--- config.mk ---
export PLATFORM = ihp-sg13g2
export DESIGN_NAME = flip_register
export DESIGN_NICKNAME = d
export VERILOG_FILES = /design/src/rtl/flip_register.sv
export SDC_FILE = /design/constraint.sdc
export NUM_CORES = 1
export LEC_CHECK = 0
export BUFFER_PORTS_ARGS = -buffer_cell sg13g2_buf_2
export CORE_UTILIZATION = 59
export DETAILED_ROUTE_END_ITERATION = 16
export GPL_ROUTABILITY_DRIVEN = 0
export PLACE_DENSITY = 0.85
export SLEW_MARGIN = 10
export SYNTH_ARGS = -nofsm -noshare
export SYNTH_HDL_FRONTEND = slang
export SYNTH_SLANG_ARGS = --single-unit
--- constraint.sdc ---
create_clock -name clk -period 4.6 [get_ports clk]
set_clock_uncertainty 0.2 [all_clocks]
set_input_delay 0.69 -clock clk [delete_from_list [all_inputs] [get_ports clk]]
set_output_delay 0.69 -clock clk [all_outputs]
set_load 0.005 [all_outputs]
--- src/rtl/flip_register.sv ---
`default_nettype none
// ============================================================================
// Module      : flip_register
// Description : WIDTH-bit register with load / toggle / shift-left /
//               shift-right update modes, a registered "changed" pulse and a
//               saturating, clearable count of edges on which Q changed.
// Revision    : 1.0 - initial release
// ============================================================================
module flip_register #(
    parameter int              WIDTH     = 8,
    parameter int              CNT_W     = 8,
    parameter logic [WIDTH-1:0] RESET_VAL = '0
) (
    input  logic             clk,
    input  logic             rst,
    input  logic [WIDTH-1:0] D,
    input  logic             E,
    input  logic [1:0]       mode,
    input  logic             sin,
    input  logic             clr_cnt,
    output logic [WIDTH-1:0] Q,
    output logic [WIDTH-1:0] NotQ,
    output logic             changed,
    output logic [CNT_W-1:0] flip_count
);

    localparam logic [1:0]       c_MODE_LOAD   = 2'b00;
    localparam logic [1:0]       c_MODE_TOGGLE = 2'b01;
    localparam logic [1:0]       c_MODE_SHL    = 2'b10;
    localparam logic [1:0]       c_MODE_SHR    = 2'b11;
    localparam logic [CNT_W-1:0] c_CNT_MAX     = '1;
    localparam logic [CNT_W-1:0] c_CNT_ONE     = {{(CNT_W-1){1'b0}}, 1'b1};

    logic [WIDTH-1:0] r_q;
    logic             r_changed;
    logic [CNT_W-1:0] r_cnt;

    logic [WIDTH-1:0] w_shl;
    logic [WIDTH-1:0] w_shr;
    logic [WIDTH-1:0] w_next;
    logic             w_diff;

    // A 1-bit register has no bits to carry over, so both shifts just take sin.
    generate
        if (WIDTH == 1) begin : g_shift_w1
            assign w_shl = sin;
            assign w_shr = sin;
        end else begin : g_shift_wn
            assign w_shl = {r_q[WIDTH-2:0], sin};
            assign w_shr = {sin, r_q[WIDTH-1:1]};
        end
    endgenerate

    // Next-state selection; Q holds whenever the enable is low.
    always_comb begin
        w_next = r_q;
        if (E) begin
            case (mode)
                c_MODE_LOAD:   w_next = D;
                c_MODE_TOGGLE: w_next = r_q ^ D;
                c_MODE_SHL:    w_next = w_shl;
                c_MODE_SHR:    w_next = w_shr;
                default:       w_next = r_q;
            endcase
        end
    end

    // A change is judged on the value actually stored, so enabled updates
    // that reproduce the current value do not count.
    assign w_diff = (w_next != r_q);

    // State register, change pulse and saturating counter; clear beats increment.
    always_ff @(posedge clk) begin
        if (rst) begin
            r_q       <= RESET_VAL;
            r_changed <= 1'b0;
            r_cnt     <= '0;
        end else begin
            r_q       <= w_next;
            r_changed <= w_diff;
            if (clr_cnt) begin
                r_cnt <= '0;
            end else if (w_diff && (r_cnt != c_CNT_MAX)) begin
                r_cnt <= r_cnt + c_CNT_ONE;
            end
        end
    end

    assign Q          = r_q;
    assign NotQ       = ~r_q;
    assign changed    = r_changed;
    assign flip_count = r_cnt;

endmodule
`default_nettype wire

==> results of run 1 <==
==> layout by cell type (no fill, tap or decap), drive strengths merged, types with 5 or more instances in the layout <==
master	count
tiehi	17
nor3	11
xor2	5
mux2	7
inv	19
nand3	12
buf	57
and2	5
o21ai	30
nor2	16
a21oi	15
nand2	11
dfrbpq	17
a221oi	9
==> metrics by stage <==
step | instances | power, W | hold slack [ns]
after floorplan | 212 | 0.0002669 | 0.08233
after global placement | 250 | 0.0002859 | 0.09824
after detailed placement | 250 | 0.0002877 | 0.1076
after CTS | 258 | 0.0003467 | 0.1311
after global routing | 258 | 0.0003633 | 0.1524
final | 258 | 0.0003465 | 0.1320
==> sequential cells by signal, indices dropped and copies added, names as in the netlist <==
name and cells:
Q 8, flip_count 8, changed 1
==> worst register-to-register path, stage delays in order, from the launching register on <==
cell and delay [ns]:
dfrbpq_1 0.27, mux2_2 0.17, xnor2_1 0.10, nand4_1 0.13, a221oi_1 0.21, nand4_1 0.28
and2_1 0.15, a221oi_1 0.15
==> report_power, final <==
group	total, W	internal (W)	switching, W
clock	0.0000617	0.0000237	0.0000379
combinational	0.0000717	0.0000311	0.0000405
sequential	0.000213	0.000207	0.00000607
total	0.000347	0.000262	0.0000845
==> kinds of logic (layout without fill, tap and decap cells) <==
group | count (synthesis) | in the layout | synth area share
simple gates | 76 | 76 | 0.2604
compound gates | 57 | 57 | 0.2154
buf+inv | 30 | 76 | 0.1166
flops | 17 | 17 | 0.3129
xor+xnor | 8 | 8 | 0.04363
mux | 7 | 7 | 0.04840
other cells | 1 | 17 | 0.002727
==> layer usage <==
metal   part of all wire  track usage  vias to the layer above
Metal3              0.45       0.1141                       32
Metal4             0.030    0.0009376                        0
Metal1                 -            -                      810
Metal5                 0            0                        -
Metal2              0.52       0.2011                      689
==> worst min path at each step <==
stage | from | to | cells past startpoint
CTS | flip_count[6] | flip_count[6] | 2
floorplan | flip_count[4] | flip_count[4] | 2
global placement | flip_count[4] | flip_count[4] | 2
global route | flip_count[4] | flip_count[4] | 2
detailed placement | flip_count[6] | flip_count[6] | 2
finish | flip_count[6] | flip_count[6] | 2
==> cell type report <==
type / instances / share of cell area
Inverter: 16 / 0.02842
Timing Repair Buffer: 52 / 0.1462
Tie cell: 17 / 0.04026
Multi-Input combinational cell: 148 / 0.4932
Clock buffer: 5 / 0.01480
Clock inverter: 3 / 0.005329
Sequential cell: 17 / 0.2718
==> flow_summary.ini, run 1 <==
[status]
status = finished, final reports clean

[critical_path]
reg2reg_from = Q[2]
path_buf_inv = 3
worstSetupPathType = in2reg
endpoint = flip_count[5]
regToRegSetupSlack_ns = 2.80
crit_arrival_ns = 2.34
worstPathRequired_ns = 4.45
startpoint = mode[0]
crit_path_end_kind = register
reg2reg_to = flip_count[5]
crit_path_max_incr_delay_ns = 0.27
cp_top_family = simple AND/OR/NAND/NOR gates
slowest_stage = nand4_1
path_cells = buf_2 -> buf_1 -> buf_1 -> xor2_1 -> nor3_1 -> or4_1 -> a221oi_1 -> nand4_1 -> and2_1 -> a221oi_1
rr_worst_depth = 7
critPathLaunchType = input pin
crit_cells = 10
crit_fanout = 8

[clocking]
clock_path_buffers = 2
cts_sinks = 17
path_clk_slew_ns = 0.07
post-cts-setup-buffers = 0
cts_root_buf = buf_2
cts_hold_buf = 0
htree_levels = 2
cts-resized-gates = 0
cts_tree = done
insertion_delay_ns = 0.19
cts_made_buffers = 5

[finish]
multi_input_area_um2 = 1511
fill_cells = 227
antenna_cells = 0
seqCellArea_um2 = 832.8
syn2layout_area_growth_pct = 15.13
nets = 272
final_util = 0.7148
stdcell_area_um2 = 3065
layout-drive-gt1-share = 0.1822

[floorplan]
die_area_um2 = 10440
rows = 17
die_height_um = 102.2
ios = 40
initial_utilization = 0.6208
num_tap_cells = 0
core_area_um2 = 4287
die_w_um = 102.2

[power_and_ir_drop]
powerDensity_nw_per_um2 = 113.1
leakage_nw = 88.47
ir_drop_mv = 2.726

[timing]
hold_viol = 0
setup_viol = 0
finalMaxSlewViolations = 0
min_period_ns = 2.497
drv_fanout = 0
max_freq_mhz = 400.5
setup_ws_ns = 2.103
max_slew_margin = 0.8961
fin_crit_sh = 0.5428
rsz0062_at_grt = false
worst_pin_slew_ns = 0.2606
tns_ns = 0

[global_routing]
grt.overflow.total = 0
grt_first_pass_wirelength_um = 9115
antenna_found_initial = 0
grt_max_degree = 9
grt_pass1_vias = 1481
grt_usage = 0.07597

[yosys]
synthCells = 196
ys_top_cells_by_count = o21ai_1, dfrbpq_1, inv_1, nor2_1, a21oi_1
synth_area_leader_cell = dfrbpq_1
ys_warn_count = 1
ys_top_cells_by_area = dfrbpq_1, o21ai_1, a21oi_1, a221oi_1, nor2_1
syn_avg_cell_area_um2 = 13.58
synth_ff_type = dfrbpq_1
ys_seq_area_frac = 0.3129
synth.most_common_cell = o21ai_1
synth_top_area_frac = 0.3129
syn_area_um2 = 2662
ys_seq_elements = 17
ys_types = 32

[route]
metal4_length_um = 160
wl_per_cell_um = 21.01
drt_iter0_markers = 180
drcViolationCount = 0
wirelength_um = 5421
viasPerCell = 5.934
vias = 1531
ant_nets = 0
metal2Wirelength_um = 2844
dr.pass1.iters = 4
metal3_length_um = 2416

[place]
portBuffers = 39
dp_slack_ns = 1.905
hpwl_um = 4355
dpl-instance-area_um2 = 3003

[worst_hold_path]
hold_class = reg2reg

[run]
cap_violations = 0
No activity file was read; power rests on OpenSTA's default activity.
==> inputs of run 2 (changes only) <==
Settings changed: ABC_AREA from default to 1, CORE_UTILIZATION 59 to 49, PLACE_DENSITY 0.85 to 0.76.
Clock period 4.6 ns to 2.1 ns, I/O delays scaled along.
==> run 2 against run 1 <==
Against the previous run:
- synthesized cell count up 6.1%
- largest power group unchanged
- synthesized area shrank 8.7%
- critical path type unchanged
- sequential share of layout area increased by 1.3 points
- via count decreased by 10%
- register-to-register slack got worse by 2.3 ns
- flip-flop and latch count is the same
- routed wire length down 13%
- design area fell by 4.7%
==> flow_summary.ini, run 2 <==
[power_and_ir_drop]
combPwrFrac = 0.153
seq_power_share = 0.621
sw_frac_of_total = 0.2037
intPower_w = 0.0005941
ir_drop_mv = 4.692
leakage_nw = 124.4
clockPowerShare = 0.226
netSwitchingPower_w = 0.0001520
powerDensity_nw_per_um2 = 255.5

[finish]
syn2layout_area_growth_pct = 20.15
fill_cells = 287
antenna_cells = 0
final_util = 0.6126
nets = 287
layout-drive-gt1-share = 0.2015
final_cell_mix = nand2_1, buf_2, inv_1, nand3_1, nor2_1
layout_commonest_cell = nand2_1
stdcell_area_um2 = 2921

[yosys]
synth_ff_type = dfrbpq_1
ys_seq_area_frac = 0.3425
syn_area_um2 = 2431
synth_top_area_frac = 0.3425
ys_types = 21
synth.most_common_cell = nand2_1
synth_area_leader_cell = dfrbpq_1
ys_seq_elements = 17
ys_warn_count = 1
synthCells = 208
syn_avg_cell_area_um2 = 11.69
ys_top_cells_by_count = nand2_1, inv_1, nand3_1, nor2_1, dfrbpq_1
ys_top_cells_by_area = dfrbpq_1, nand2_1, nand3_1, nor2_1, a21oi_1

[critical_path]
critPathLaunchType = input pin
crit_fanout = 8
crit_path_end_kind = register
worstSetupPathType = in2reg
crit_arrival_ns = 1.57
worstPathRequired_ns = 1.96

[route]
vias = 1375
drcViolationCount = 0
ant_nets = 0
wl_per_cell_um = 17.34
viasPerCell = 5.037
wirelength_um = 4734
dr.pass1.iters = 4
drt_iter0_markers = 41

[floorplan]
initial_utilization = 0.5099
ios = 40
die_height_um = 105.4
rows = 18
die_area_um2 = 11120
core_area_um2 = 4768
num_tap_cells = 0
die_w_um = 105.4

[timing]
finalMaxSlewViolations = 0
min_period_ns = 1.713
max_slew_margin = 0.9254
fin_crit_sh = 0.8159
hold_viol = 0
max_freq_mhz = 583.6
drv_fanout = 0
worst_pin_slew_ns = 0.1870
tns_ns = 0
rsz0062_at_grt = false
setup_viol = 0

[worst_hold_path]
hold_class = in2reg

[global_routing]
grt_pass1_vias = 1456
grt_first_pass_wirelength_um = 8121
grt_max_degree = 9
antenna_found_initial = 0
grt_usage = 0.06593
grt.overflow.total = 0

[clocking]
insertion_delay_ns = 0.19
cts_tree = done
path_clk_slew_ns = 0.04
cts_hold_buf = 0
post-cts-setup-buffers = 0
cts_made_buffers = 5
cts_root_buf = buf_4
cts-resized-gates = 0
clock_path_buffers = 2
cts_sinks = 17
htree_levels = 2

[place]
dpl-instance-area_um2 = 2832
portBuffers = 39
hpwl_um = 3934

[status]
status = finished, final reports clean

[run]
cap_violations = 0
[run 2: stage by stage]
stage | setup WS [ns] | power, W | std cells | hold WS (ns)
global placement | 0.2367 | 0.0005825 | 265 | 0.09364
detailed placement | 0.2177 | 0.0005824 | 265 | 0.1023
CTS | 0.4051 | 0.0007504 | 273 | 0.09712
global route | 0.1920 | 0.0007850 | 273 | 0.09628
finish | 0.3866 | 0.0007462 | 273 | 0.09770
floorplan | 0.5842 | 0.0005459 | 224 | 0.07718
[run 2: worst paths after layout]
check	startpoint	end	slack, ns	cells past startpoint
min	rst	Q[1]	0.1	2
max reg2reg	flip_count[0]	flip_count[1]	0.54	14
min reg2reg	flip_count[3]	flip_count[3]	0.11	2
max	mode[1]	flip_count[4]	0.39	15
[run 2: cell type report]
class,count,area (µm²),share of cell area
clock buffer,5,72.58,0.02484
inverter,25,150.6,0.05155
tie,17,123.4,0.04224
timing repair buffer,46,420.9,0.1441
multi-input combinational,160,1305,0.4466
sequential,17,832.8,0.2851
clock inverter,3,16.33,0.005590
[run 2: layer usage]
layer | vias up | routed length, µm | GRT usage
Metal4 | 0 | 112 | 0
Metal2 | 588 | 2496 | 0.1589
Metal3 | 17 | 2125 | 0.1104
Metal5 | - | 0 | 0
Metal1 | 770 | - | -
[run 2: critical path, cell delays in order]
cell	delay, ns
buf_2	0.12
buf_1	0.14
o21ai_1	0.11
a21oi_1	0.08
nand2_1	0.10
nand2_1	0.05
nand2_1	0.05
nand2_1	0.04
nand2_1	0.08
nor2_2	0.09
nand2_2	0.07
buf_1	0.15
nand2_1	0.07
nand2_1	0.05
a21oi_1	0.07
[run 2: logic make-up after synthesis]
| kind of cell | Yosys count | synth area share |
|---|---|---|
| xor gates and xnor gates | 1 | 0.005970 |
| buffers and inverters | 30 | 0.1179 |
| AOI/OAI and AO/OA | 23 | 0.08582 |
| other | 1 | 0.002985 |
| DFF | 17 | 0.3425 |
| and+or+nand+nor | 136 | 0.4448 |
[run 2: power groups by stage]
stage	Clock, W	Sequential, W	Combinational (W)
after CTS	0.000172	0.000464	0.000114
after detailed placement	0	0.000469	0.000114
final	0.000169	0.000464	0.000114
after global placement	0	0.000469	0.000113
after global routing	0.000188	0.000466	0.000132
after floorplan	0	0.000466	0.0000796
==> inputs of run 3 (changes only) <==
Settings changed: CORE_UTILIZATION 49 to 54, PLACE_DENSITY 0.76 to 0.79.
Clock period 2.1 ns to 1.7 ns, I/O delays scaled along.
==> run 3 against run 2 <==
Against the previous run:
- critical path depth unchanged
- design area increased by 0.81%
- hold slack lost 0.046 ns
- first-iteration DRC count increased by 61%
- clock-buffer cell count stayed put
- sequential power rose by 23%
- via count increased by 3.1%
- register-to-register slack worse by 0.34 ns
- routed wire length increased by 0.34%
- total power is 18% higher
- critical path type unchanged
==> flow_summary.ini, run 3 (synthesized netlist as in run 2, its figures left out) <==
[status]
status = finished, final reports clean

[floorplan]
die_height_um = 102.1
initial_utilization = 0.5671
rows = 17
ios = 40
die_w_um = 102.1
core_area_um2 = 4287
die_area_um2 = 10420
num_tap_cells = 0

[critical_path]
crit_arrival_ns = 1.40
crit_cells = 15
crit_path_end_kind = register
crit_path_max_incr_delay_ns = 0.14
slowest_stage = buf_4
regToRegSetupSlack_ns = 0.20
startpoint = mode[1]
crit_top_cell = nand2_1
worstSetupPathType = in2reg
path_buf_inv = 3
path_cells = buf_2 -> buf_4 -> o21ai_1 -> a21oi_1 -> nand2_1 -> nand2_1 -> nand2_1 -> nand2_1 -> nand2_1 -> nor2_2 -> nand2_2 -> buf_4 -> nand2_1 -> nand2_1 -> nor2_1
reg2reg_from = flip_count[0]
worstPathRequired_ns = 1.57
reg2reg_to = flip_count[1]
cp_top_family = simple AND/OR/NAND/NOR gates
rr_worst_depth = 14
crit_fanout = 8
critPathLaunchType = input pin
endpoint = flip_count[2]

[run]
cap_violations = 0

[global_routing]
grt.overflow.total = 0
grt_usage = 0.06702
grt_pass1_vias = 1466
antenna_found_initial = 0
grt_first_pass_wirelength_um = 7912
grt_max_degree = 9

[worst_hold_path]
hp-start = rst
hold_class = in2reg

[power_and_ir_drop]
combPwrFrac = 0.167
intPower_w = 0.0006861
seq_power_share = 0.647
netSwitchingPower_w = 0.0001951
clockPowerShare = 0.186
powerDensity_nw_per_um2 = 299.3
sw_frac_of_total = 0.2214
leakage_nw = 91.53
ir_drop_mv = 4.524

[clocking]
cts-resized-gates = 0
cts_tree = done
cts_hold_buf = 0
path_clk_slew_ns = 0.06
insertion_delay_ns = 0.20
post-cts-setup-buffers = 0
clock_path_buffers = 2
cts_sinks = 17
cts_made_buffers = 5
htree_levels = 2
cts_root_buf = buf_2

[timing]
setup_viol = 0
finalMaxSlewViolations = 0
worst_pin_slew_ns = 0.1507
min_period_ns = 1.532
hold_viol = 0
max_slew_margin = 0.9399
fin_crit_sh = 0.9012
max_freq_mhz = 652.7
rsz0062_at_grt = false
tns_ns = 0
drv_fanout = 0

[finish]
multi_input_area_um2 = 1308
antenna_cells = 0
finalNonFillerCells = 279
layout-drive-gt1-share = 0.2151
nets = 293
fill_cells = 250
final_util = 0.6868
layout_commonest_cell = nand2_1
syn2layout_area_growth_pct = 21.12
seqCellArea_um2 = 832.8
final_cell_mix = nand2_1, buf_2, inv_1, nand3_1

[route]
drt_iter0_markers = 66
wirelength_um = 4750
wl_per_cell_um = 17.03
vias = 1417
dr.pass1.iters = 4
ant_nets = 0
drcViolationCount = 0
viasPerCell = 5.079

[place]
hpwl_um = 3909
portBuffers = 39
dpl.cell_count = 271
## run 3: how the worst min path moves through the flow
stage               endpoint  slack, ns  cells past startpoint
2_1_floorplan  flip_count[2]       0.08                      2
3_3_place_gp   flip_count[4]       0.09                      2
3_5_place_dp   flip_count[3]        0.1                      2
4_1_cts                 Q[7]       0.05                      2
5_1_grt                 Q[7]       0.04                      2
6_report                Q[3]       0.05                      2
## run 3: per-layer routing
| layer | vias up | wire length, µm | track usage |
|---|---|---|---|
| Metal5 | - | 51 | 0 |
| Metal4 | 5 | 105 | 0 |
| Metal3 | 29 | 2156 | 0.1100 |
| Metal2 | 603 | 2436 | 0.1655 |
| Metal1 | 780 | - | - |
## run 3: power by group through the flow
stage | clock, W | sequential [W] | combinational (W)
5_1_grt | 0.000184 | 0.000571 | 0.000168
3_3_place_gp | 0 | 0.000579 | 0.000145
6_report | 0.000164 | 0.000570 | 0.000147
2_1_floorplan | 0 | 0.000576 | 0.0000983
4_1_cts | 0.000169 | 0.000570 | 0.000146
3_5_place_dp | 0 | 0.000579 | 0.000146
## run 3: area by class of cell
type | count | area share
inverter | 25 | 0.05114
timing repair buffer | 52 | 0.1590
clock buffer | 5 | 0.01540
clock inverter | 3 | 0.005545
sequential | 17 | 0.2828
multi-input combinational | 160 | 0.4442
tie | 17 | 0.04190
## run 3: through the flow
| stage | hold slack, ns | power [W] | instance area (µm²) | worst slack, ns |
|---|---|---|---|---|
| floorplan | 0.07718 | 0.0006743 | 2547 | 0.2442 |
| global placement | 0.09373 | 0.0007239 | 2879 | 0.01504 |
| detailed placement | 0.09810 | 0.0007251 | 2879 | -0.004451 |
| CTS | 0.04785 | 0.0008852 | 2941 | 0.1129 |
| global route | 0.04430 | 0.0009229 | 2945 | 0.006932 |
| finish | 0.05201 | 0.0008813 | 2945 | 0.1679 |
